==> config.mk <==
export PLATFORM = ihp-sg13g2
export DESIGN_NAME = if_fetch_unit
export DESIGN_NICKNAME = d
export VERILOG_FILES = /design/src/rtl/if_fetch_unit.sv
export SDC_FILE = /design/constraint.sdc
export NUM_CORES = 1
export LEC_CHECK = 0
export BUFFER_PORTS_ARGS = -buffer_cell sg13g2_buf_2
export CAP_MARGIN = 20
export CORE_MARGIN = 22
export CORE_UTILIZATION = 45
export CTS_CLUSTER_DIAMETER = 60
export DETAILED_ROUTE_END_ITERATION = 10
export MAX_ROUTING_LAYER = Metal4
export PLACE_DENSITY_LB_ADDON = 0.05
export SETUP_SLACK_MARGIN = 0.4
export SLEW_MARGIN = 20
export SYNTH_ARGS = -nofsm -noshare
export SYNTH_HDL_FRONTEND = slang
export SYNTH_SLANG_ARGS = --single-unit
==> constraint.sdc <==
create_clock -name clk_i -period 1.4 [get_ports clk_i]
set_clock_uncertainty 0.05 [all_clocks]
set_input_delay 0.14 -clock clk_i [delete_from_list [all_inputs] [get_ports clk_i]]
set_output_delay 0.14 -clock clk_i [all_outputs]
set_load 0.1 [all_outputs]
==> src/rtl/if_fetch_unit.sv <==
`default_nettype none
// ============================================================================
// Module      : if_fetch_unit
// Description : Instruction fetch producer for the rv32im pipelined core.
//               Owns the architectural fetch PC, issues word requests to the
//               instruction memory over a req/busywait handshake, buffers up
//               to two returned instructions in a small FIFO and presents the
//               head (instruction + PC) to the IF/ID stage register. Honours
//               decode stall and branch/jump redirect (flush).
// Options     : `define IF_FETCH_PERF_CNT_EN adds fetch_cnt_o / bubble_cnt_o
//               performance counters.
// Revision    : 1.0 - initial release
// ============================================================================
module if_fetch_unit #(
  parameter logic [31:0] RESET_PC  = 32'h0000_0000,
  parameter logic [31:0] NOP_INSTR = 32'h0000_0013
) (
  input  logic        clk_i,
  input  logic        rst_ni,
  // instruction memory side
  output logic        imem_req_o,
  output logic [31:0] imem_addr_o,
  input  logic [31:0] imem_rdata_i,
  input  logic        imem_busywait_i,
  // pipeline control
  input  logic        stall_i,
  input  logic        redirect_i,
  input  logic [31:0] redirect_pc_i,
  // IF/ID side
  output logic [31:0] instr_o,
  output logic [31:0] pc_o,
`ifdef IF_FETCH_PERF_CNT_EN
  output logic [31:0] fetch_cnt_o,
  output logic [31:0] bubble_cnt_o,
`endif
  output logic        busywait_o
);

  // FETCH : request outstanding at the fetch PC
  // HOLD  : buffer full, no request issued
  // DRAIN : finishing a request that a redirect made stale
  typedef enum logic [1:0] {
    ST_FETCH = 2'd0,
    ST_HOLD  = 2'd1,
    ST_DRAIN = 2'd2
  } state_e;

  state_e      r_state;
  state_e      w_state_nxt;

  logic [31:0] r_fetch_pc;
  logic [31:0] w_fetch_pc_nxt;
  logic [31:0] r_target;
  logic [31:0] w_target_nxt;

  // Two-entry buffer kept as a shift register: entry 0 is always the head.
  logic [1:0]  r_count;
  logic [1:0]  w_count_nxt;
  logic [31:0] r_b0_instr;
  logic [31:0] r_b0_pc;
  logic [31:0] r_b1_instr;
  logic [31:0] r_b1_pc;
  logic [31:0] w_b0_instr_nxt;
  logic [31:0] w_b0_pc_nxt;
  logic [31:0] w_b1_instr_nxt;
  logic [31:0] w_b1_pc_nxt;

  logic        w_xfer_done;
  logic        w_head_valid;
  logic        w_consume;
  logic        w_push;
  logic [31:0] w_redirect_pc;

  // The request is gated by rst_ni so it is low for the whole reset window,
  // not only after the first clock edge.
  assign imem_req_o    = rst_ni & ((r_state == ST_FETCH) | (r_state == ST_DRAIN));
  // In DRAIN the fetch PC still holds the stale address, keeping addr stable.
  assign imem_addr_o   = r_fetch_pc;

  assign w_xfer_done   = imem_req_o & ~imem_busywait_i;
  assign w_head_valid  = (r_count != 2'd0);
  assign w_redirect_pc = {redirect_pc_i[31:2], 2'b00};

  // A redirect flushes the buffer, so it wins over both consume and push.
  assign w_consume     = w_head_valid & ~stall_i & ~redirect_i;
  // Responses completing in DRAIN belong to the abandoned path.
  assign w_push        = w_xfer_done & (r_state == ST_FETCH) & ~redirect_i;

  assign instr_o       = w_head_valid ? r_b0_instr : NOP_INSTR;
  assign pc_o          = w_head_valid ? r_b0_pc    : 32'h0000_0000;
  assign busywait_o    = ~w_head_valid;

  // Buffer next-state: flush, push, pop or simultaneous push/pop.
  always_comb begin
    w_count_nxt    = r_count;
    w_b0_instr_nxt = r_b0_instr;
    w_b0_pc_nxt    = r_b0_pc;
    w_b1_instr_nxt = r_b1_instr;
    w_b1_pc_nxt    = r_b1_pc;
    if (redirect_i) begin
      w_count_nxt = 2'd0;
    end else begin
      case ({w_push, w_consume})
        2'b10: begin
          if (r_count == 2'd0) begin
            w_b0_instr_nxt = imem_rdata_i;
            w_b0_pc_nxt    = r_fetch_pc;
          end else begin
            w_b1_instr_nxt = imem_rdata_i;
            w_b1_pc_nxt    = r_fetch_pc;
          end
          w_count_nxt = r_count + 2'd1;
        end
        2'b01: begin
          w_b0_instr_nxt = r_b1_instr;
          w_b0_pc_nxt    = r_b1_pc;
          w_count_nxt    = r_count - 2'd1;
        end
        2'b11: begin
          // Occupancy is unchanged; the new word lands behind whatever remains.
          if (r_count == 2'd1) begin
            w_b0_instr_nxt = imem_rdata_i;
            w_b0_pc_nxt    = r_fetch_pc;
          end else begin
            w_b0_instr_nxt = r_b1_instr;
            w_b0_pc_nxt    = r_b1_pc;
            w_b1_instr_nxt = imem_rdata_i;
            w_b1_pc_nxt    = r_fetch_pc;
          end
        end
        default: begin
          w_count_nxt = r_count;
        end
      endcase
    end
  end

  // Buffer storage registers.
  always_ff @(posedge clk_i or negedge rst_ni) begin
    if (!rst_ni) begin
      r_count    <= 2'd0;
      r_b0_instr <= NOP_INSTR;
      r_b0_pc    <= 32'h0000_0000;
      r_b1_instr <= NOP_INSTR;
      r_b1_pc    <= 32'h0000_0000;
    end else begin
      r_count    <= w_count_nxt;
      r_b0_instr <= w_b0_instr_nxt;
      r_b0_pc    <= w_b0_pc_nxt;
      r_b1_instr <= w_b1_instr_nxt;
      r_b1_pc    <= w_b1_pc_nxt;
    end
  end

  // Fetch FSM next-state, fetch-PC and saved-target logic.
  always_comb begin
    w_state_nxt    = r_state;
    w_fetch_pc_nxt = r_fetch_pc;
    w_target_nxt   = r_target;
    case (r_state)
      ST_FETCH: begin
        if (redirect_i) begin
          if (w_xfer_done) begin
            // Returned word is dropped; restart straight at the target.
            w_fetch_pc_nxt = w_redirect_pc;
          end else begin
            // Cannot retract a pending request: finish it, then jump.
            w_target_nxt = w_redirect_pc;
            w_state_nxt  = ST_DRAIN;
          end
        end else if (w_xfer_done) begin
          w_fetch_pc_nxt = r_fetch_pc + 32'd4;
          if (w_count_nxt == 2'd2) begin
            w_state_nxt = ST_HOLD;
          end
        end
      end
      ST_HOLD: begin
        if (redirect_i) begin
          w_fetch_pc_nxt = w_redirect_pc;
          w_state_nxt    = ST_FETCH;
        end else if (w_count_nxt != 2'd2) begin
          w_state_nxt = ST_FETCH;
        end
      end
      ST_DRAIN: begin
        // The newest redirect always replaces the saved target.
        if (redirect_i) begin
          w_target_nxt = w_redirect_pc;
        end
        if (w_xfer_done) begin
          w_fetch_pc_nxt = redirect_i ? w_redirect_pc : r_target;
          w_state_nxt    = ST_FETCH;
        end
      end
      default: begin
        w_state_nxt = ST_FETCH;
      end
    endcase
  end

  // Fetch FSM state, fetch PC and saved redirect target registers.
  always_ff @(posedge clk_i or negedge rst_ni) begin
    if (!rst_ni) begin
      r_state    <= ST_FETCH;
      r_fetch_pc <= RESET_PC;
      r_target   <= RESET_PC;
    end else begin
      r_state    <= w_state_nxt;
      r_fetch_pc <= w_fetch_pc_nxt;
      r_target   <= w_target_nxt;
    end
  end

`ifdef IF_FETCH_PERF_CNT_EN
  logic [31:0] r_fetch_cnt;
  logic [31:0] r_bubble_cnt;

  // Consumed-instruction and bubble-cycle counters; free-running, wrap at 2^32.
  always_ff @(posedge clk_i or negedge rst_ni) begin
    if (!rst_ni) begin
      r_fetch_cnt  <= 32'h0000_0000;
      r_bubble_cnt <= 32'h0000_0000;
    end else begin
      if (w_consume) begin
        r_fetch_cnt <= r_fetch_cnt + 32'd1;
      end
      if (!w_head_valid) begin
        r_bubble_cnt <= r_bubble_cnt + 32'd1;
      end
    end
  end

  assign fetch_cnt_o  = r_fetch_cnt;
  assign bubble_cnt_o = r_bubble_cnt;
`endif

endmodule
`default_nettype wire

==> metrics.cfg, run 1 <==
[floorplanning]
die_w_microns=243
fp.coreArea_sq_um=39000
die_h_microns=243
n_tap_cell=0
row_count=52
start_util_pct=45.6
io-pin-count=167
die-area_sq_um=58900

[sta]
max_slew_margin_pct=89.1
slew_violations=0
fmax_mhz=736
fin_hold_ws_ps=45.9
worstMarginPinSlew_ps=273
min_period_ps=1360
grt_setup_unrepaired=true
setup_ws_ps=40.9
hold_viol=0
min_period_over_period_pct=97.1
setup_viol=0
drv_fanout=1

[logic_synthesis]
ys.flop_type=dfrbpq_1
netlist_area_sq_um=17800
avgSynthCellArea_sq_um=18.7
syn_nets=1019
synth_cell_types=32
synth_cells=950
synth.ff_latch_count=196
yosysWarnings=1
ys_seq_area_share_pct=54.1

[grt]
antenna_found_initial=0
grt_max_degree=17
grt_pass1_wl_microns=63000
grt_pass1_vias=9004
grt_overflow=0
grt_usage_pct=12.9

[pwr]
power.density_nw_per_um2=633
comb_power_share_pct=21.7
power.switching_uw=4030
swShare_pct=21.9
vdd_drop_max_v=0.00909
pwr-share-clk_pct=28.1
p_leak_uw=1.00
power.internal_uw=14400
p_seq_share_pct=50.3
p_total_uw=18400

[setup_path]
path_class=reg -> reg
worstSetupEndpointType=register
crit_arrival_ps=1560
start_kind=register
critPathRequiredTime_ps=1600
critPathMaxFanout=3

[finish]
diodes=0
layout_commonest_cell=dfrbpq_1
fin_nets=1507
final_cell_mix=dfrbpq_1 (162), buf_1 (146), buf_8 (126), buf_16 (125), o21ai_1 (112)
drive_above_1_share_pct=35.0
fillers=1502
area_growth_pct=63.8

[detailed_routing]
vias=8537
wire_per_inst_microns=30.2
drc=0
via_per_inst=5.91
first_pass_iters=4
routed_wl_microns=43600
ant_nets=0
wl_metal2_microns=22700
routed.top_layer=Metal4
drtIter0Drc=435
dr_wl_metal4_microns=1010
wl_metal3_microns=19900

[clock_tree]
cts_buffers=49
clkTransAtPathRegs_ps=30
clk_latency_ps=380
htreeDepth=5
clock-sinks=196
clk_path_buf_depth=3
cts_tree=built
root_buffer=buf_8

[place]
portBuffers=164
place_congestion=0.660
pre_cts_ws_ps=-2.80
dpl.hpwl_microns=31700

[run]
cap_violations=0

[hold_path]
hp-class=in -> reg

[outcome]
status=finished with violations
violations=fanout limit

-- metal layers --
| layer | GRT usage [%] | vias up |
|---|---|---|
| Metal5 | - | - |
| Metal4 | 0.0597 | 0 |
| Metal3 | 15.8 | 152 |
| Metal2 | 22.0 | 3890 |
| Metal1 | - | 4495 |
-- sequential cells by signal (all words and copies together), names as in the netlist --
register     cells
imem_addr_o     32
r_b0_instr      32
r_b0_pc         32
r_b1_instr      32
r_b1_pc         32
r_count          2
r_state          2
r_target        32
-- final timing paths --
check                                             from                     endpoint  slack (ps)  depth (start not counted)
hold reg to reg                r_target[1]$_DFFE_PN0P_      r_target[1]$_DFFE_PN0P_         230                          1
setup / recovery           imem_addr_o[16]$_DFFE_PN0P_  imem_addr_o[20]$_DFFE_PN0P_          40                         11
max in group asynchronous                       rst_ni    r_b0_instr[6]$_DFFE_PN0P_         470                          5
setup reg to reg           imem_addr_o[16]$_DFFE_PN0P_  imem_addr_o[20]$_DFFE_PN0P_          40                         11
hold / removal                                 stall_i       r_state[0]$_DFFE_PN0P_          50                          4
min in group asynchronous                       rst_ni       r_state[1]$_DFFE_PN0P_          60                          2
-- per-stage QoR --
| stage | instances | setup TNS [ps] | util, % | instance area, sq um |
|---|---|---|---|---|
| after floorplan | 950 | -217 | - | 18900 |
| after global placement | 1214 | 0 | 57.3 | 22300 |
| after detailed placement | 1214 | -3.67 | 57.3 | 22300 |
| after CTS | 1407 | 0 | 67.9 | 26500 |
| after global routing | 1444 | -131 | 74.7 | 29100 |
| final | 1444 | 0 | 74.7 | 29100 |
-- timing repair --
item,in CTS,in global routing
pin swaps,42,53
gates resized for setup,127,263
hold endpoints to repair,117,0
hold buffers,63,0
setup buffers,73,37
endpoints found under the setup margin,289,299
-- power groups by stage --
| stage | Sequential (uW) | Combinational [uW] | Clock, uW |
|---|---|---|---|
| floorplan | 9680 | 1700 | 0 |
| global placement | 9320 | 2840 | 0 |
| detailed placement | 9330 | 2870 | 0 |
| CTS | 9230 | 3220 | 5200 |
| global route | 9340 | 4200 | 5450 |
| finish | 9260 | 3990 | 5170 |
-- cell type report --
cell class / count / area [sq um] / share of cell area, %
timing repair buffer: 527 / 10400 / 35.7
clock inverter: 4 / 21.8 / 0.0748
sequential: 196 / 9660 / 33.2
inverter: 77 / 423 / 1.45
clock buffer: 53 / 1530 / 5.27
multi-input combinational: 587 / 7070 / 24.3
-- cell families (layout without fill, tap and decap cells) --
logic type,after synthesis,after routing,synth area share (%)
simple gates,227,227,11.9
flops,196,196,54.1
compound gates,240,240,14.0
mux,98,98,10.0
buf+inv,167,661,8.26
xor+xnor,22,22,1.80
-- synth_stat cells, drive strengths merged (4+ instances only) --
library cell | instances | share of area [%]
nand3b | 6 | 0.43
nor4 | 7 | 0.55
a21o | 11 | 0.79
xor2 | 4 | 0.33
mux2 | 98 | 10
nor2 | 29 | 1.2
dfrbpq | 196 | 54
nand2b | 10 | 0.51
xnor2 | 18 | 1.5
a21oi | 15 | 0.77
nand3 | 22 | 1.1
o21ai | 112 | 5.7
nor3 | 10 | 0.55
and3 | 11 | 0.79
inv | 77 | 2.4
nand4 | 16 | 0.98
and2 | 6 | 0.31
a221oi | 24 | 2.0
a22oi | 78 | 4.8
or2 | 7 | 0.36
buf | 90 | 5.9
nor2b | 75 | 3.8
nand2 | 26 | 1.1
-- worst max-delay path, stage by stage, from the launching register on --
cell	delay [ps]
dfrbpq_2	210
nand4_1	200
buf_1	120
buf_1	70
buf_1	60
buf_1	60
buf_1	70
buf_1	70
buf_1	60
buf_1	60
nand3b_1	100
a22oi_1	80
Power figures use the tool's default switching activity.
==> run 2: changes to the inputs <==
--- a/config.mk
+++ b/config.mk
@@ -7,12 +7,12 @@
 export LEC_CHECK = 0
 export BUFFER_PORTS_ARGS = -buffer_cell sg13g2_buf_2
 export CAP_MARGIN = 20
-export CORE_MARGIN = 22
+export CORE_MARGIN = 30
 export CORE_UTILIZATION = 45
 export CTS_CLUSTER_DIAMETER = 60
 export DETAILED_ROUTE_END_ITERATION = 10
 export MAX_ROUTING_LAYER = Metal4
-export PLACE_DENSITY_LB_ADDON = 0.05
+export PLACE_DENSITY = 0.67
 export SETUP_SLACK_MARGIN = 0.4
 export SLEW_MARGIN = 20
 export SYNTH_ARGS = -nofsm -noshare
==> run 2 against run 1 <==
  * The run ends with fanout limit, setup timing unresolved
  * Final area is 1.2% higher
  * Global-route usage down 0.52 points
  * Register-to-register slack worse by 98 ps
  * Clock power increased by 1%
  * Utilization rose by 0.87 points
  * Wire length up 20%
  * Via count up 13%
  * Total power rose by 1.5%
  * Sequential cell count unchanged
  * Die area grew 14%
  * First-iteration DRC count rose by 89%
  * Combinational power rose by 5.5%
  * Critical path type unchanged
  * Largest cell class unchanged
  * Highest routed layer unchanged
==> metrics.cfg, run 2 (same netlist as run 1, synthesis figures left out) <==
[outcome]
status=finished with violations
violations=fanout limit, setup timing

[pwr]
p_leak_uw=1.02  ; +1.4%
power.density_nw_per_um2=635  ; +0.31%
p_total_uw=18700  ; +1.5%
vdd_drop_max_v=0.0110  ; +22%

[floorplanning]
start_util_pct=45.6  ; unchanged
die_h_microns=259  ; +6.6%
die_w_microns=259  ; +6.6%
fp.coreArea_sq_um=39000  ; unchanged
n_tap_cell=0  ; unchanged
io-pin-count=167  ; unchanged
row_count=52  ; unchanged
die-area_sq_um=66900  ; +14%

[finish]
fin_nets=1524  ; +1.1%
area_growth_pct=65.7
fillers=1339  ; -11%
multiInputGateArea_sq_um=7090  ; +0.41%
seqCellArea_sq_um=9670  ; about the same
finish.utilization_pct=75.5  ; +0.87 points
diodes=0  ; unchanged
layout_commonest_cell=dfrbpq_1
drive_above_1_share_pct=35.5  ; +0.53 points
final_cell_mix=dfrbpq_1 (161), buf_1 (155), buf_16 (130), buf_8 (124), o21ai_1 (112)

[setup_path]
path_buf_inv=2  ; -6
critical_path.cell_chain=nand4_1 -> buf_2 -> nor3_2 -> buf_2 -> nand4_1 -> xnor2_1 -> o21ai_1
crit_arrival_ps=1640  ; +80 ps
start_kind=register
r2r_cells=7  ; -4
slowest_stage=nor3_2
critPathTopFamily=simple AND/OR/NAND/NOR gates
cp_slowest_stage_delay_ps=220  ; about the same
critPathMaxFanout=5  ; +2
path_class=reg -> reg
critPathRequiredTime_ps=1590  ; about the same
worstSetupEndpointType=register
cp.depth=7  ; -4

[detailed_routing]
via_per_inst=6.57  ; +11%
drtIter0Drc=820  ; +89%
routed_wl_microns=52200  ; +20%
vias=9612  ; +13%
ant_nets=0  ; unchanged
wire_per_inst_microns=35.7  ; +18%
drc=0  ; unchanged
first_pass_iters=5  ; +1

[clock_tree]
cts_tree=built
htreeDepth=5  ; unchanged
clkTransAtPathRegs_ps=30  ; about the same
clk_path_buf_depth=3  ; unchanged
root_buffer=buf_8
cts_buffers=49  ; unchanged
clock-sinks=196  ; unchanged
clk_latency_ps=380  ; about the same

[grt]
grt_pass1_vias=9065  ; +0.68%
antenna_found_initial=0  ; unchanged
grt_pass1_wl_microns=68100  ; +8.0%
grt_usage_pct=12.4  ; -0.52 points
grt_overflow=0  ; unchanged
grt_max_degree=17  ; unchanged

[sta]
grt_setup_unrepaired=true
drv_fanout=1  ; unchanged
fin_hold_ws_ps=75.5  ; +29.7 ps
setup_ws_ps=-57.1  ; -98.0 ps
setup_viol=10  ; +10
max_slew_margin_pct=88.8  ; -0.28 points
worstMarginPinSlew_ps=280  ; +7.13 ps
slew_violations=0  ; unchanged
min_period_ps=1460  ; +98.0 ps
fmax_mhz=686  ; -6.7%
hold_viol=0  ; unchanged
tns_ps=-260  ; -260 ps
min_period_over_period_pct=104  ; +7.0 points

[place]
portBuffers=164  ; unchanged
pre_cts_ws_ps=-4.52  ; -1.72 ps
dpl.hpwl_microns=33300  ; +5.2%
place_congestion=0.669  ; +1.4%

[hold_path]
min_path_cells=4  ; unchanged
hp-class=in -> reg

[run]
cap_violations=0  ; unchanged

[run 2: what timing repair did]
| item | 4_1_cts | 5_1_grt |
|---|---|---|
| hold buffers | 63 | 0 |
| pin swaps | 56 | 47 |
| gates resized for setup | 189 | 210 |
| setup buffers | 68 | 64 |
| hold endpoints to repair | 118 | 0 |
| setup endpoints to repair | 307 | 328 |
[run 2: per-stage QoR]
step,cells,cell area [sq um]
4_1_cts,1398,26900
3_5_place_dp,1209,22300
5_1_grt,1462,29400
6_report,1462,29400
2_1_floorplan,950,18900
3_3_place_gp,1208,22300
[run 2: area by class of cell]
class / instances / area share (%)
repair buffers: 544 / 36.3
flip-flops and latches: 196 / 32.8
clock inverters: 4 / 0.0740
inverters: 77 / 1.49
multi-input cells: 587 / 24.1
clock buffers: 54 / 5.23
[run 2: final timing paths]
check                                                start                           to  slack [ps]
worst min-delay path                               stall_i         r_count[1]$_DFF_PN0_          80
worst max-delay path            imem_addr_o[5]$_DFFE_PN0P_  imem_addr_o[23]$_DFFE_PN0P_         -60
max in group asynchronous                           rst_ni   imem_addr_o[4]$_DFFE_PN0P_         430
worst max register to register  imem_addr_o[5]$_DFFE_PN0P_  imem_addr_o[23]$_DFFE_PN0P_         -60
min in group asynchronous                           rst_ni  imem_addr_o[16]$_DFFE_PN0P_         110
worst min register to register     r_target[0]$_DFFE_PN0P_      r_target[0]$_DFFE_PN0P_         230
[run 2: routing by layer]
layer   share of wire (%)  vias up  global-route usage [%]  routed length (microns)
Metal2                 52     4552                    22.7                    27100
Metal4                7.1        0                   0.333                     3690
Metal1                  -     4526                       -                        -
Metal3                 41      534                    13.8                    21400
Metal5                  0        -                       -                        0
[run 2: power breakdown]
| part | internal, uW | switching [uW] | total [uW] |
|---|---|---|---|
| clock | 3440 | 1790 | 5230 |
| combinational | 2180 | 2030 | 4210 |
| sequential | 8810 | 452 | 9260 |
[run 2: worst min-delay path, stage by stage]
cell and delay [ps]:
buf_2 60, buf_1 150, nor2b_2 80, nor4_2 40
